$ cat src/rtl/alu_exec_stage_pkg.sv
// Shared ALU definitions: control codes, default datapath width, decode helper.
// Latency: n/a (constants and pure functions only).
// Backpressure: n/a.
package alu_exec_stage_pkg;

  // Default operand/result width of the execute datapath.
  localparam int ALU_WIDTH = 32;

  // ALU control codes, shared with the ALU control decoder upstream.
  localparam logic [3:0] ALU_AND = 4'b0000;
  localparam logic [3:0] ALU_OR  = 4'b0001;
  localparam logic [3:0] ALU_ADD = 4'b0010;
  localparam logic [3:0] ALU_SUB = 4'b0110;
  localparam logic [3:0] ALU_SLT = 4'b0111;

  // True when the code names one of the implemented operations.
  function automatic logic alu_op_legal(input logic [3:0] op);
    return (op == ALU_AND) || (op == ALU_OR) || (op == ALU_ADD) ||
           (op == ALU_SUB) || (op == ALU_SLT);
  endfunction

endpackage

$ cat src/rtl/alu_exec_stage_if.sv
// Operation in / result out handshake bundle of the ALU execute stage.
// Latency: n/a (wiring only).
// Backpressure: valid/ready on both the operation and the result side.
interface alu_exec_stage_if
  import alu_exec_stage_pkg::*;
#(
  parameter int WIDTH = ALU_WIDTH
);

  // Operation side (from the ALU control decoder / register read).
  logic             in_valid;
  logic             in_ready;
  logic [3:0]       ALU_Control;
  logic [WIDTH-1:0] Op_A;
  logic [WIDTH-1:0] Op_B;

  // Result side (to writeback / branch unit).
  logic             out_valid;
  logic             out_ready;
  logic [WIDTH-1:0] Result;
  logic             Zero;
  logic             Overflow;
  logic             Illegal;

  // Producer of operations and consumer of results.
  modport master (
    output in_valid, ALU_Control, Op_A, Op_B, out_ready,
    input  in_ready, out_valid, Result, Zero, Overflow, Illegal
  );

  // The execute stage itself.
  modport slave (
    input  in_valid, ALU_Control, Op_A, Op_B, out_ready,
    output in_ready, out_valid, Result, Zero, Overflow, Illegal
  );

endinterface

$ cat src/rtl/alu_exec_stage_alu_core.sv
// Combinational ALU: AND/OR/ADD/SUB/SLT with zero, signed-overflow and illegal-code flags.
// Latency: 0 cycles (purely combinational).
// Backpressure: none; the caller decides when the outputs are captured.
module alu_core
  import alu_exec_stage_pkg::*;
#(
  parameter int WIDTH = ALU_WIDTH
) (
  input  logic [3:0]       alu_control,
  input  logic [WIDTH-1:0] op_a,
  input  logic [WIDTH-1:0] op_b,
  output logic [WIDTH-1:0] result,
  output logic             zero,
  output logic             overflow,
  output logic             illegal
);

  logic [WIDTH-1:0] sum;
  logic [WIDTH-1:0] diff;
  logic             sign_a;
  logic             sign_b;

  assign sum    = op_a + op_b;
  assign diff   = op_a - op_b;
  assign sign_a = op_a[WIDTH-1];
  assign sign_b = op_b[WIDTH-1];

  // Select the result and signed overflow for the requested operation; unknown codes yield 0.
  always_comb begin
    result   = '0;
    overflow = 1'b0;
    case (alu_control)
      ALU_AND: result = op_a & op_b;
      ALU_OR:  result = op_a | op_b;
      ALU_ADD: begin
        result   = sum;
        overflow = (sign_a == sign_b) && (sum[WIDTH-1] != sign_a);
      end
      ALU_SUB: begin
        result   = diff;
        overflow = (sign_a != sign_b) && (diff[WIDTH-1] != sign_a);
      end
      ALU_SLT: result = {{(WIDTH-1){1'b0}}, ($signed(op_a) < $signed(op_b))};
      default: result = '0;
    endcase
  end

  // Zero looks at the final result, so SUB of equal operands drives the BEQ path.
  assign zero    = (result == '0);
  assign illegal = !alu_op_legal(alu_control);

endmodule

$ cat src/rtl/alu_exec_stage.sv
// Registered ALU execute stage with a 2-entry result queue behind the combinational ALU.
// Latency: 1 cycle from accept to out_valid when the queue is empty.
// Backpressure: in_ready drops only when both entries are full; it never looks at out_ready.
module alu_exec_stage
  import alu_exec_stage_pkg::*;
#(
  parameter int WIDTH = ALU_WIDTH,
  parameter int DEPTH = 2
) (
  input  logic             clk,
  input  logic             rst_n,
  alu_exec_stage_if.slave  bus
);

  // One queued ALU outcome.
  typedef struct packed {
    logic [WIDTH-1:0] result;
    logic             zero;
    logic             overflow;
    logic             illegal;
  } entry_t;

  // The queue is built for exactly two entries; DEPTH only sets the full threshold.
  localparam logic [1:0] FULL_COUNT = 2'(DEPTH);

  logic [WIDTH-1:0] core_result;
  logic             core_zero;
  logic             core_overflow;
  logic             core_illegal;
  entry_t           core_entry;
  entry_t           head_entry;
  entry_t           q_mem [2];
  logic             wr_ptr;
  logic             rd_ptr;
  logic [1:0]       count;
  logic             push;
  logic             pop;

  alu_core #(
    .WIDTH (WIDTH)
  ) u_alu_core (
    .alu_control (bus.ALU_Control),
    .op_a        (bus.Op_A),
    .op_b        (bus.Op_B),
    .result      (core_result),
    .zero        (core_zero),
    .overflow    (core_overflow),
    .illegal     (core_illegal)
  );

  assign core_entry = '{result:   core_result,
                        zero:     core_zero,
                        overflow: core_overflow,
                        illegal:  core_illegal};

  // Ready and valid come straight from the occupancy register: no in-to-out combinational path.
  assign bus.in_ready  = (count != FULL_COUNT);
  assign bus.out_valid = (count != 2'd0);

  assign push = bus.in_valid  && bus.in_ready;
  assign pop  = bus.out_valid && bus.out_ready;

  // Pointer and occupancy bookkeeping; a simultaneous push and pop leaves count unchanged.
  always_ff @(posedge clk or negedge rst_n) begin
    if (!rst_n) begin
      wr_ptr <= 1'b0;
      rd_ptr <= 1'b0;
      count  <= 2'd0;
    end else begin
      if (push) begin
        wr_ptr <= ~wr_ptr;
      end
      if (pop) begin
        rd_ptr <= ~rd_ptr;
      end
      case ({push, pop})
        2'b10:   count <= count + 2'd1;
        2'b01:   count <= count - 2'd1;
        default: count <= count;
      endcase
    end
  end

  // Entry storage: the ALU outcome is captured into the tail slot on accept.
  always_ff @(posedge clk or negedge rst_n) begin
    if (!rst_n) begin
      q_mem[0] <= '0;
      q_mem[1] <= '0;
    end else if (push) begin
      q_mem[wr_ptr] <= core_entry;
    end
  end

  // Outputs show the head entry, forced to zero while the queue is empty (including during reset).
  assign head_entry   = bus.out_valid ? q_mem[rd_ptr] : '0;
  assign bus.Result   = head_entry.result;
  assign bus.Zero     = head_entry.zero;
  assign bus.Overflow = head_entry.overflow;
  assign bus.Illegal  = head_entry.illegal;

endmodule

$ cat src/flat_wrapper.sv
// flat-port wrapper written by rule: the top's interface ports become plain ports
module alu_exec_stage_flat import alu_exec_stage_pkg::*;
#(
  parameter int WIDTH = ALU_WIDTH,
  parameter int DEPTH = 2
)
  (clk, rst_n, bus_in_valid, bus_ALU_Control, bus_Op_A, bus_Op_B, bus_out_ready, bus_in_ready, bus_out_valid, bus_Result, bus_Zero, bus_Overflow, bus_Illegal);
  alu_exec_stage_if #(.WIDTH(WIDTH)) bus_i ();
  input  logic clk;
  input  logic rst_n;
  input wire logic [$bits(bus_i.in_valid)-1:0] bus_in_valid;
  input wire logic [$bits(bus_i.ALU_Control)-1:0] bus_ALU_Control;
  input wire logic [$bits(bus_i.Op_A)-1:0] bus_Op_A;
  input wire logic [$bits(bus_i.Op_B)-1:0] bus_Op_B;
  input wire logic [$bits(bus_i.out_ready)-1:0] bus_out_ready;
  output wire logic [$bits(bus_i.in_ready)-1:0] bus_in_ready;
  output wire logic [$bits(bus_i.out_valid)-1:0] bus_out_valid;
  output wire logic [$bits(bus_i.Result)-1:0] bus_Result;
  output wire logic [$bits(bus_i.Zero)-1:0] bus_Zero;
  output wire logic [$bits(bus_i.Overflow)-1:0] bus_Overflow;
  output wire logic [$bits(bus_i.Illegal)-1:0] bus_Illegal;
  assign bus_i.in_valid = bus_in_valid;
  assign bus_i.ALU_Control = bus_ALU_Control;
  assign bus_i.Op_A = bus_Op_A;
  assign bus_i.Op_B = bus_Op_B;
  assign bus_i.out_ready = bus_out_ready;
  assign bus_in_ready = bus_i.in_ready;
  assign bus_out_valid = bus_i.out_valid;
  assign bus_Result = bus_i.Result;
  assign bus_Zero = bus_i.Zero;
  assign bus_Overflow = bus_i.Overflow;
  assign bus_Illegal = bus_i.Illegal;
  alu_exec_stage #(.WIDTH(WIDTH), .DEPTH(DEPTH)) u_core (.clk(clk), .rst_n(rst_n), .bus(bus_i));
endmodule
$ cat config.mk
export PLATFORM = asap7
export DESIGN_NAME = alu_exec_stage_flat
export DESIGN_NICKNAME = d
export VERILOG_FILES = /design/src/rtl/alu_exec_stage_pkg.sv /design/src/rtl/alu_exec_stage_if.sv /design/src/rtl/alu_exec_stage_alu_core.sv /design/src/rtl/alu_exec_stage.sv /design/src/flat_wrapper.sv
export SDC_FILE = /design/constraint.sdc
export NUM_CORES = 1
export LEC_CHECK = 0
export BUFFER_PORTS_ARGS = -buffer_cell BUFx2_ASAP7_75t_R
export CORE_UTILIZATION = 62
export CORNER = WC
export CTS_BUF_LIST = BUFx4_ASAP7_75t_R BUFx8_ASAP7_75t_R
export DETAILED_ROUTE_END_ITERATION = 12
export HOLD_SLACK_MARGIN = 15.0
export PLACE_DENSITY = 0.94
export SLEW_MARGIN = 15
export SYNTH_ARGS = -nofsm -noshare
export SYNTH_HDL_FRONTEND = slang
export SYNTH_SLANG_ARGS = --single-unit
$ cat constraint.sdc
# times in ps, capacitances in fF
create_clock -name clk -period 1259 [get_ports clk]
set_clock_uncertainty 5 [all_clocks]
set_input_delay 125.9 -clock clk [delete_from_list [all_inputs] [get_ports clk]]
set_output_delay 125.9 -clock clk [all_outputs]
set_load 1 [all_outputs]
==> metrics.md, run 1 <==
| Metric | Value |
|---|---|
| Unrepaired setup endpoints after global routing | `no` |
| Final WL | `3320 µm` |
| Detail Placement HPWL | `2620 µm` |
| Tcrit/Tclk final | `73.2%` |
| Post-route ant nets | `0` |
| Netlist area before placement | `144 µm²` |
| Dominant synthesized flop cell | `DFFASRHQNx1` |
| Slew HR | `20.1%` |
| Clock Latency Late Sink | `93 ps` |
| CP Capture Type | `flip-flop` |
| Die Ht | `17.3 µm` |
| Final-report max-slew violation count | `0` |
| Final Net Count | `1,403` |
| Vias | `11,800` |
| Register area share after synthesis | `19.5%` |
| Layer with the highest usage | `M2` |
| CTS root buffer | `BUFx4` |
| Status | `complete, no violations` |
| Yosys warnings | `1` |
| Avg Vias per Cell | `8.18` |
| GRT M2 Usage | `30.1%` |
| Max Cap Violations | `0` |
| Worst-margin pin slew | `256 ps` |
| Vias in the first global route | `10,500` |
| Critical path class | `in2reg` |
| # clock sinks | `74` |
| CP required | `1316 ps` |
| CTS resizes | `0` |
| H-tree levels | `3` |
| Drt wl/cell | `2.30 µm` |
| Power density cells | `2450 nW/µm²` |
| Avg Inst Size Synth | `0.116 µm²` |
| CP Launch Type | `primary input` |
| Final core occ | `66.4%` |
| I/O Buffers | `108` |
| Final GP Congestion | `0.618` |
| M4 Use GR | `3.45%` |
| DRC Markers | `0` |
| First-pass GRT wire length | `5190 µm` |
| TritonRoute pass-1 iters | `4` |
| Async SR Flop Fraction | `100%` |
| CTS tree | `built` |
| # IOs | `109` |
| Maximum clock rate | `1.09 GHz` |
| Gate Count Post-Synth | `1,241` |
| Post-CTS Hold Fix Bufs | `0` |
| Maximum clock path buffer count | `2` |
| FP Rows | `56` |
| Antenna diode count | `0` |
| Starting Density | `62.8%` |
| Post-CTS setup buffer count | `0` |
| Critical path arrival | `978 ps` |
| LEAKAGE | `1500 nW` |
| GR Overflow Total | `0` |
| Proportion of layout cells with a drive suffix above 1 | `44.3%` |
| Netlist cell types | `44` |
| Die ar. | `298 µm²` |
| Setup violators final | `0` |
| Final hold vios | `0` |
| Pin count of the biggest net entering global routing | `72` |
| #FFs+latches synth | `74` |
| TritonCTS Buffers | `9` |
| Core Area | `229 µm²` |
| Clock slew at reported path FFs | `34 ps` |
| GR Util M3 | `28.1%` |
| Synth-to-layout area growth | `5.58%` |
| Peak VDD IR | `0.00266 V` |
| Gr usage total | `13.2%` |
| Crit Path Max Fanout | `7` |
| Worst hold-check path type | `in2async` |
| Post-route setup TNS | `0 ps` |
| Die width | `17.3 µm` |
| DRT iter0 DRCs | `342` |
| Min Tclk post-route | `921 ps` |
[placed cells by master, fill, tap and decap left out, types with 3 or more instances in the layout]
cell type      n
FAx1           3
AOI21x1       23
INVx1        107
BUFx8          3
MAJx2         72
DFFASRHQNx1   74
TIEHIx1       74
OR4x1          5
NOR2x1        42
OAI22x1        5
AND4x1        19
XOR2x2        27
BUFx4          9
OR2x2         30
AO22x2         3
OR3x1         18
AO21x1       110
OA21x2        86
AND2x2       113
AOI221x1       8
AND3x1        40
OA22x2         3
OR5x1          3
AOI211x1       7
OA211x2       68
AND5x1         4
XNOR2x2       44
OAI21x1       23
BUFx2        116
AOI22x1        3
NOR3x1         7
XNOR2x1        3
NAND2x1      119
AO22x1         4
AO32x1        18
AO221x1       23
[cell usage after synthesis (all sizes together), types with 23 or more instances]
cell / count / share of area [%]
OA211: 68 / 5.5
OA21: 86 / 6.1
DFFASRHQN: 74 / 19
MAJ: 72 / 6.6
AND3: 40 / 2.4
AOI21: 23 / 1.9
XNOR2: 47 / 5.3
OR2: 30 / 1.8
NAND2: 119 / 7.2
BUF: 116 / 6.2
NOR2: 42 / 2.5
AND2: 113 / 6.9
INV: 107 / 3.2
AO221: 23 / 2.3
OAI21: 23 / 1.9
AO21: 111 / 6.7
XOR2: 27 / 3.0
[metal layers]
layer  routed length (µm)  part of all wire (%)
M7                      0                     0
M6                      0                     0
M5                     86                   2.6
M4                    523                    16
M3                   1690                    51
M2                   1020                    31
[through the flow]
step	hold slack, ps	power, W	area (µm²)	std cells	worst slack, ps
2_1_floorplan	92.7	0.000311	147	1314	273
3_3_place_gp	93.9	0.000332	151	1429	256
3_5_place_dp	95.4	0.000336	151	1429	247
4_1_cts	55.8	0.000372	152	1445	345
5_1_grt	54.7	0.000387	152	1445	311
6_report	50.3	0.000373	152	1445	338
[where the power goes]
| part | internal (W) | switching, W | total [W] |
|---|---|---|---|
| Combinational | 0.000117 | 0.000108 | 0.000227 |
| Clock | 0.0000173 | 0.0000187 | 0.0000360 |
| Sequential | 0.0000947 | 0.0000157 | 0.000111 |
| Total | 0.000229 | 0.000142 | 0.000373 |
[state kept, by name (all words and copies together) (netlist names)]
name / cells
u_core.count: 2
u_core.rd_ptr: 1
u_core.q_mem: 70
u_core.wr_ptr: 1
[layout make-up]
type                       count  area [µm²]
clock buffer                  12        1.44
clock inverter                 4       0.292
fill                        1157        77.2
inverter                     107        4.68
multi-input combinational    943         103
sequential                    74        28.1
tap                          112        3.27
tie                           74        3.24
timing repair buffer         119        8.75
[worst max-delay path, stage by stage]
cell     delay, ps
BUFx2           35
INVx1           35
OA222x2         55
OR3x1           36
AO211x2         46
AO221x1         69
AO21x1          47
OA21x2          41
AOI21x1         27
FAx1            36
INVx1           19
AND4x1          28
AO21x1          33
AO32x1          53
OR3x1           52
NOR2x1          16
AND5x1          58
AND5x1          62
AND5x1          62
AO32x1          39
[logic make-up after synthesis]
logic type,synth area share [%]
xor+xnor,8.26
compound gates,30.7
flops,19.5
fa+ha+maj,6.98
other cells,0.0303
buf+inv,9.41
simple gates,25.1
[worst paths after layout]
path,start,end,slack (ps),depth (start not counted)
max reg2reg,u_core.count[1]$_DFFE_PN0P_,u_core.q_mem[67]$_DFFE_PN0P_,629,7
min,rst_n,u_core.count[0]$_DFFE_PN0P_,50,1
max,bus_Op_B[2],u_core.q_mem[2]$_DFFE_PN0P_,338,20
min reg2reg,u_core.q_mem[2]$_DFFE_PN0P_,u_core.q_mem[2]$_DFFE_PN0P_,96,2
max in group asynchronous,rst_n,u_core.q_mem[32]$_DFFE_PN0P_,1006,2
min in group clk,bus_out_ready,u_core.count[1]$_DFFE_PN0P_,75,3
Note: power is estimated with default switching activity, not from simulation.
==> inputs of run 2 (changes only) <==
- clock period: 1259 -> 860 ps (I/O delays scaled with it)
==> metrics.md, run 2 (synthesis gave the netlist of run 1 again) <==
| Metric | Value |
|---|---|
| Die ar. | `298 µm² (unchanged)` |
| Post-Place Worst Slack | `-27.4 ps (-274 ps)` |
| Reg power frac | `29.4% (-0.2 points)` |
| Clock Latency Late Sink | `93 ps (about the same)` |
| TritonRoute pass-1 iters | `4 (unchanged)` |
| Combinational power share | `61.8% (+1.1 points)` |
| Core Area | `229 µm² (unchanged)` |
| Final hold vios | `0 (unchanged)` |
| Slew HR | `30.2% (+10 points)` |
| Crit Path Max Fanout | `4 (-3)` |
| DRC Markers | `0 (unchanged)` |
| CP Capture Type | `flip-flop` |
| Tcrit/Tclk final | `93.0%` |
| # clock sinks | `74 (unchanged)` |
| Peak VDD IR | `0.00349 V (+31%)` |
| Max reg flops | `70 (unchanged)` |
| CP Launch Type | `primary input` |
| Clk pwr share | `8.9% (-0.8 points)` |
| Final Net Count | `1,513 (+7.8%)` |
| Critical path arrival | `854 ps (-125 ps)` |
| Cell Int Power | `0.000340 W (+48%)` |
| Clock slew at reported path FFs | `35 ps (about the same)` |
| Status | `complete, no violations` |
| Maximum clock rate | `1.25 GHz` |
| H-tree levels | `3 (unchanged)` |
| Final GP Congestion | `0.650 (+5.0%)` |
| Vias | `12,400 (+5.3%)` |
| Max Cap Violations | `0 (unchanged)` |
| Critical path class | `in2reg` |
| Setup violators final | `0 (unchanged)` |
| Pin count of the biggest net entering global routing | `72 (unchanged)` |
| Antenna diode count | `0 (unchanged)` |
| Sw frac | `38.1% (about the same)` |
| LEAKAGE | `1620 nW (+7.9%)` |
| First-pass GRT wire length | `5340 µm (+3.0%)` |
| Die Ht | `17.3 µm (unchanged)` |
| DRT iter0 DRCs | `322 (-5.8%)` |
| I/O Buffers | `108 (unchanged)` |
| CTS root buffer | `BUFx4` |
| # IOs | `109 (unchanged)` |
| CP required | `914 ps (-402 ps)` |
| Worst hold-check path type | `in2async` |
| Min Tclk post-route | `800 ps` |
| Power density cells | `3450 nW/µm² (+41%)` |
| Maximum clock path buffer count | `2 (unchanged)` |
| Most frequent cells in the layout | `223 x BUFx2, 119 x NAND2x1, 113 x AND2x2` |
| Final core occ | `69.9% (+3.5 points)` |
| Detail Placement HPWL | `2780 µm (+6.0%)` |
| NetSw | `0.000211 W (+48%)` |
| Unrepaired setup endpoints after global routing | `no` |
| Final-report max-slew violation count | `0 (unchanged)` |
| Placed instance area | `159 µm² (+5.4%)` |
| Final instance area | `160 µm² (+5.3%)` |
| CTS tree | `built` |
| FP Rows | `56 (unchanged)` |
| Synth-to-layout area growth | `11.2%` |
| Gr usage total | `13.6% (+0.35 points)` |
| Worst-margin pin slew | `223 ps (-32.2 ps)` |
| Post-route setup TNS | `0 ps (unchanged)` |
| Commonest non-fill, non-tap cell in the layout | `BUFx2` |
| Final WL | `3450 µm (+3.7%)` |
| Avg Vias per Cell | `8.00 (-2.1%)` |
| Total power after layout | `0.000553 W (+48%)` |
| TritonCTS Buffers | `9 (unchanged)` |
| Final Worst Setup Slack | `60.5 ps (-277 ps)` |
| Starting Density | `62.8% (unchanged)` |
| Largest registers | `u_core.q_mem (70), u_core.count (2)` |
| Drt wl/cell | `2.22 µm (-3.6%)` |
| GR Overflow Total | `0 (unchanged)` |
| Vias in the first global route | `11,100 (+5.6%)` |
| Die width | `17.3 µm (unchanged)` |
| Proportion of layout cells with a drive suffix above 1 | `48.6% (+4.4 points)` |
| Post-route ant nets | `0 (unchanged)` |
| Biggest register | `u_core.q_mem` |
[run 2: changes by cell type in the layout (fill, tap and decap cells not counted)]
cell / change
NOR2x1: -1
BUFx3: +2
INVx3: -2
BUFx2: +107
INVx2: +2
INVx4: -1
NOR2x2: +1
BUFx6f: +1
AND3x1: -1
BUFx8: -2
AND3x2: +1
BUFx4: +3
[run 2: critical path, cell delays in order]
cell and delay, ps:
BUFx2 25, INVx1 24, OA222x2 53, OR3x1 33
AO211x2 43, AO221x1 48, AO21x1 39, OA21x2 37
AOI21x1 23, FAx1 39, INVx1 20, AND4x1 25
AO21x1 32, AO32x1 50, OR3x1 48, NOR2x1 16
AND5x1 58, AND5x1 55, AND5x1 58, AO32x1 38
[run 2: area by class of cell]
cell class	count	area (µm²)
inverters	107	4.68
well taps	112	3.27
repair buffers	229	16.9
fillers	1096	69.2
clock inverters	3	0.175
clock buffers	13	1.40
flip-flops and latches	74	28.1
tie cells	74	3.24
multi-input cells	943	103
[run 2: power groups by stage]
stage | registers [W] | logic, W | clock network, W
2_1_floorplan | 0.000161 | 0.000294 | 0
3_3_place_gp | 0.000162 | 0.000331 | 0
3_5_place_dp | 0.000164 | 0.000337 | 0
4_1_cts | 0.000162 | 0.000339 | 0.0000485
5_1_grt | 0.000164 | 0.000355 | 0.0000511
6_report | 0.000162 | 0.000341 | 0.0000490
[run 2: what timing repair did]
action                                 4_1_cts  5_1_grt
setup buffers                                0        0
endpoints found under the hold margin        1        0
hold buffers                                 1        0
resized for setup                            0        0
[run 2: routing by layer]
| metal | part of all wire (%) | routed length (µm) | vias up | global-route usage [%] |
|---|---|---|---|---|
| M1 | - | - | 4618 | - |
| M2 | 30 | 1030 | 6564 | 29.9 |
| M3 | 51 | 1760 | 1122 | 29.0 |
| M4 | 15 | 526 | 140 | 3.25 |
| M5 | 3.7 | 128 | 0 | 3.58 |
| M6 | 0 | 0 | 0 | 0 |
| M7 | 0 | 0 | - | 0 |
[run 2: final timing paths]
path | endpoint | cells past startpoint | from | slack, ps
setup / recovery | u_core.q_mem[2]$_DFFE_PN0P_ | 20 | bus_Op_B[2] | 60
hold / removal | u_core.count[0]$_DFFE_PN0P_ | 2 | rst_n | 33
setup reg to reg | u_core.q_mem[67]$_DFFE_PN0P_ | 7 | u_core.count[1]$_DFFE_PN0P_ | 250
hold reg to reg | u_core.q_mem[2]$_DFFE_PN0P_ | 2 | u_core.q_mem[2]$_DFFE_PN0P_ | 95
max in group asynchronous | u_core.q_mem[22]$_DFFE_PN0P_ | 3 | rst_n | 600
min in group clk | u_core.count[1]$_DFFE_PN0P_ | 3 | bus_out_ready | 35
[run 2: metrics by stage]
stage | hold slack [ps] | std cells
floorplan | 52.8 | 1314
global placement | 93.8 | 1538
detailed placement | 96.1 | 1538
CTS | 33.5 | 1555
global route | 32.0 | 1555
finish | 33.4 | 1555
==> inputs of run 3 (changes only) <==
- CELL_PAD_IN_SITES_DETAIL_PLACEMENT: default -> 0
- CELL_PAD_IN_SITES_GLOBAL_PLACEMENT: default -> 1
- CORE_UTILIZATION: 62 -> 48
- GPL_TIMING_DRIVEN: default -> 0
- PLACE_DENSITY: 0.94 -> 0.93
==> metrics.md, run 3 (synthesis gave the netlist of run 1 again) <==
| Metric | Value |
|---|---|
| Die ar. | `374 µm² (+26%)` |
| Post-route setup TNS | `0 ps (unchanged)` |
| Max reg flops | `70 (unchanged)` |
| Maximum clock path buffer count | `2 (unchanged)` |
| Worst hold-check path type | `in2async` |
| Pin count of the biggest net entering global routing | `35 (-51%)` |
| GR Util M3 | `24.0% (-5.0 points)` |
| Detail Placement HPWL | `2970 µm (+6.7%)` |
| First-pass GRT wire length | `5570 µm (+4.2%)` |
| Final Net Count | `1,507 (-0.40%)` |
| Crit Path Max Fanout | `6 (+2)` |
| Combinational power share | `63.9% (+2.1 points)` |
| Sw frac | `37.9% (-0.23 points)` |
| NetSw | `0.000220 W (+4.3%)` |
| Unrepaired setup endpoints after global routing | `no` |
| Maximum clock rate | `1.21 GHz (-3.6%)` |
| Worst-margin pin slew | `169 ps (-54.8 ps)` |
| Reg power frac | `27.8% (-1.6 points)` |
| Avg Vias per Cell | `7.88 (-1.5%)` |
| CTS tree | `built` |
| Gr usage total | `11.8% (-1.8 points)` |
| Critical path class | `in2reg` |
| Vias | `12,300 (-1.0%)` |
| R2R Path Start | `u_core.count[1]$_DFFE_PN0P_` |
| Power density cells | `3580 nW/µm² (+4.0%)` |
| Final-report max-slew violation count | `0 (unchanged)` |
| Max Cap Violations | `0 (unchanged)` |
| Min Tclk post-route | `829 ps (+29.9 ps)` |
| Peak VDD IR | `0.00144 V (-59%)` |
| Clk pwr share | `8.3% (-0.6 points)` |
| Synth-to-layout area growth | `12.2%` |
| LEAKAGE | `1660 nW (+2.7%)` |
| Final hold vios | `0 (unchanged)` |
| TritonCTS Buffers | `9 (unchanged)` |
| Tcrit/Tclk final | `96.4% (+3.5 points)` |
| DRT iter0 DRCs | `361 (+12%)` |
| Clock Latency Late Sink | `92 ps (about the same)` |
| Final GP Congestion | `0.610 (-6.1%)` |
| Antenna diode count | `0 (unchanged)` |
| Drt wl/cell | `2.34 µm (+5.7%)` |
| CP required | `916 ps (+2 ps)` |
| Slew HR | `47.3% (+17 points)` |
| FP Rows | `63 (+13%)` |
| FF-to-FF setup slack | `353 ps (+103 ps)` |
| Cell Int Power | `0.000358 W (+5.4%)` |
| Final WL | `3660 µm (+6.3%)` |
| Setup violators final | `0 (unchanged)` |
| Final Non-Filler Cells | `1,563 (+0.51%)` |
| Critical path arrival | `886 ps (+32 ps)` |
| Starting Density | `49.1% (-14 points)` |
| Worst Setup SP | `bus_Op_B[0]` |
| M4 Use GR | `2.58% (-0.68 points)` |
| Post-route ant nets | `0 (unchanged)` |
| Final core occ | `55.0% (-15 points)` |
| CTS root buffer | `BUFx4` |
| Die Ht | `19.3 µm (+12%)` |
| CP Launch Type | `primary input` |
| Core Area | `294 µm² (+28%)` |
| DRC Markers | `0 (unchanged)` |
| # IOs | `109 (unchanged)` |
| Commonest non-fill, non-tap cell in the layout | `BUFx2` |
| Largest registers | `u_core.q_mem (70), u_core.count (2)` |
| Clock slew at reported path FFs | `34 ps (about the same)` |
| I/O Buffers | `80 (-26%)` |
| Die width | `19.3 µm (+12%)` |
| Status | `complete, no violations` |
| Layer with the highest usage | `M2` |
| Proportion of layout cells with a drive suffix above 1 | `49.1% (+0.48 points)` |
| Placed instance area | `158 µm² (-0.49%)` |
| Inst Count DP | `1,522 (-1.0%)` |
| GR Overflow Total | `0 (unchanged)` |
| # clock sinks | `74 (unchanged)` |
| CP Capture Type | `flip-flop` |
| Final instance area | `162 µm² (+0.96%)` |
| Filler cells | `1,707 (+56%)` |
| Biggest register | `u_core.q_mem` |
| H-tree levels | `3 (unchanged)` |
| Most frequent cells in the layout | `200 x BUFx2, 119 x NAND2x1, 113 x AND2x2` |
| GRT M2 Usage | `27.8% (-2.1 points)` |
| Vias in the first global route | `10,800 (-2.6%)` |
| TritonRoute pass-1 iters | `4 (unchanged)` |
-- run 3: changes by cell type in the layout (fill, tap and decap cells not counted), sizes merged --
cell,previous run,this run
BUF,242,234
INV,110,112
-- run 3: worst max-delay path, stage by stage --
cell	delay [ps]
BUFx3	30
INVx2	16
OA222x2	47
OR3x1	35
AO211x2	47
AO221x1	48
AO21x1	44
OA21x2	42
AOI21x1	27
FAx1	42
INVx1	21
AND4x1	26
AO21x1	32
AO32x1	49
OR3x1	49
NOR2x1	16
AND5x1	62
AND5x1	60
AND5x1	62
AO32x1	40
-- run 3: cell type report --
type	instances	area [µm²]	area share [%]
Multi-Input combinational cell	943	103	63.6
Sequential cell	74	28.1	17.3
Buffer	111	8.82	5.45
Timing Repair Buffer	112	8.75	5.41
Inverter	107	4.78	2.96
Tap cell	126	3.67	2.27
Tie cell	74	3.24	2.00
Clock buffer	11	1.20	0.739
Clock inverter	5	0.350	0.216
-- run 3: per-layer routing --
metal | wire, µm | part of all wire (%)
M4 | 487 | 13
M6 | 0 | 0
M5 | 133 | 3.6
M2 | 1260 | 34
M7 | 0 | 0
M3 | 1780 | 49
-- run 3: worst paths after layout --
check,to,depth (start not counted)
min in group clk,u_core.count[0]$_DFFE_PN0P_,3
max in group asynchronous,u_core.q_mem[36]$_DFFE_PN0P_,5
worst min register to register,u_core.q_mem[2]$_DFFE_PN0P_,2
worst max register to register,u_core.q_mem[29]$_DFFE_PN0P_,7
worst max-delay path,u_core.q_mem[37]$_DFFE_PN0P_,20
worst min-delay path,u_core.count[0]$_DFFE_PN0P_,3
-- run 3: power by group through the flow --
stage / logic (W) / registers (W) / clock network (W)
floorplan: 0.000294 / 0.000161 / 0
detailed placement: 0.000365 / 0.000163 / 0
global route: 0.000388 / 0.000163 / 0.0000511
global placement: 0.000361 / 0.000163 / 0
CTS: 0.000368 / 0.000161 / 0.0000483
finish: 0.000370 / 0.000161 / 0.0000484
-- run 3: metrics by stage --
stage | setup WS [ps] | hold slack (ps) | total power (W)
final | 30.6 | 39.4 | 0.000580
after floorplan | -60.5 | 52.8 | 0.000455
after CTS | 0.0868 | 18.0 | 0.000578
after detailed placement | -168 | 99.7 | 0.000528
after global placement | -167 | 98.5 | 0.000524
after global routing | 13.3 | 35.4 | 0.000602
-- run 3: what timing repair did --
item,4_1_cts,5_1_grt
hold endpoints to repair,21,3
hold buffers,1,1
setup buffers,14,14
pin swaps,15,18
setup endpoints to repair,2,2
resized for setup,12,9
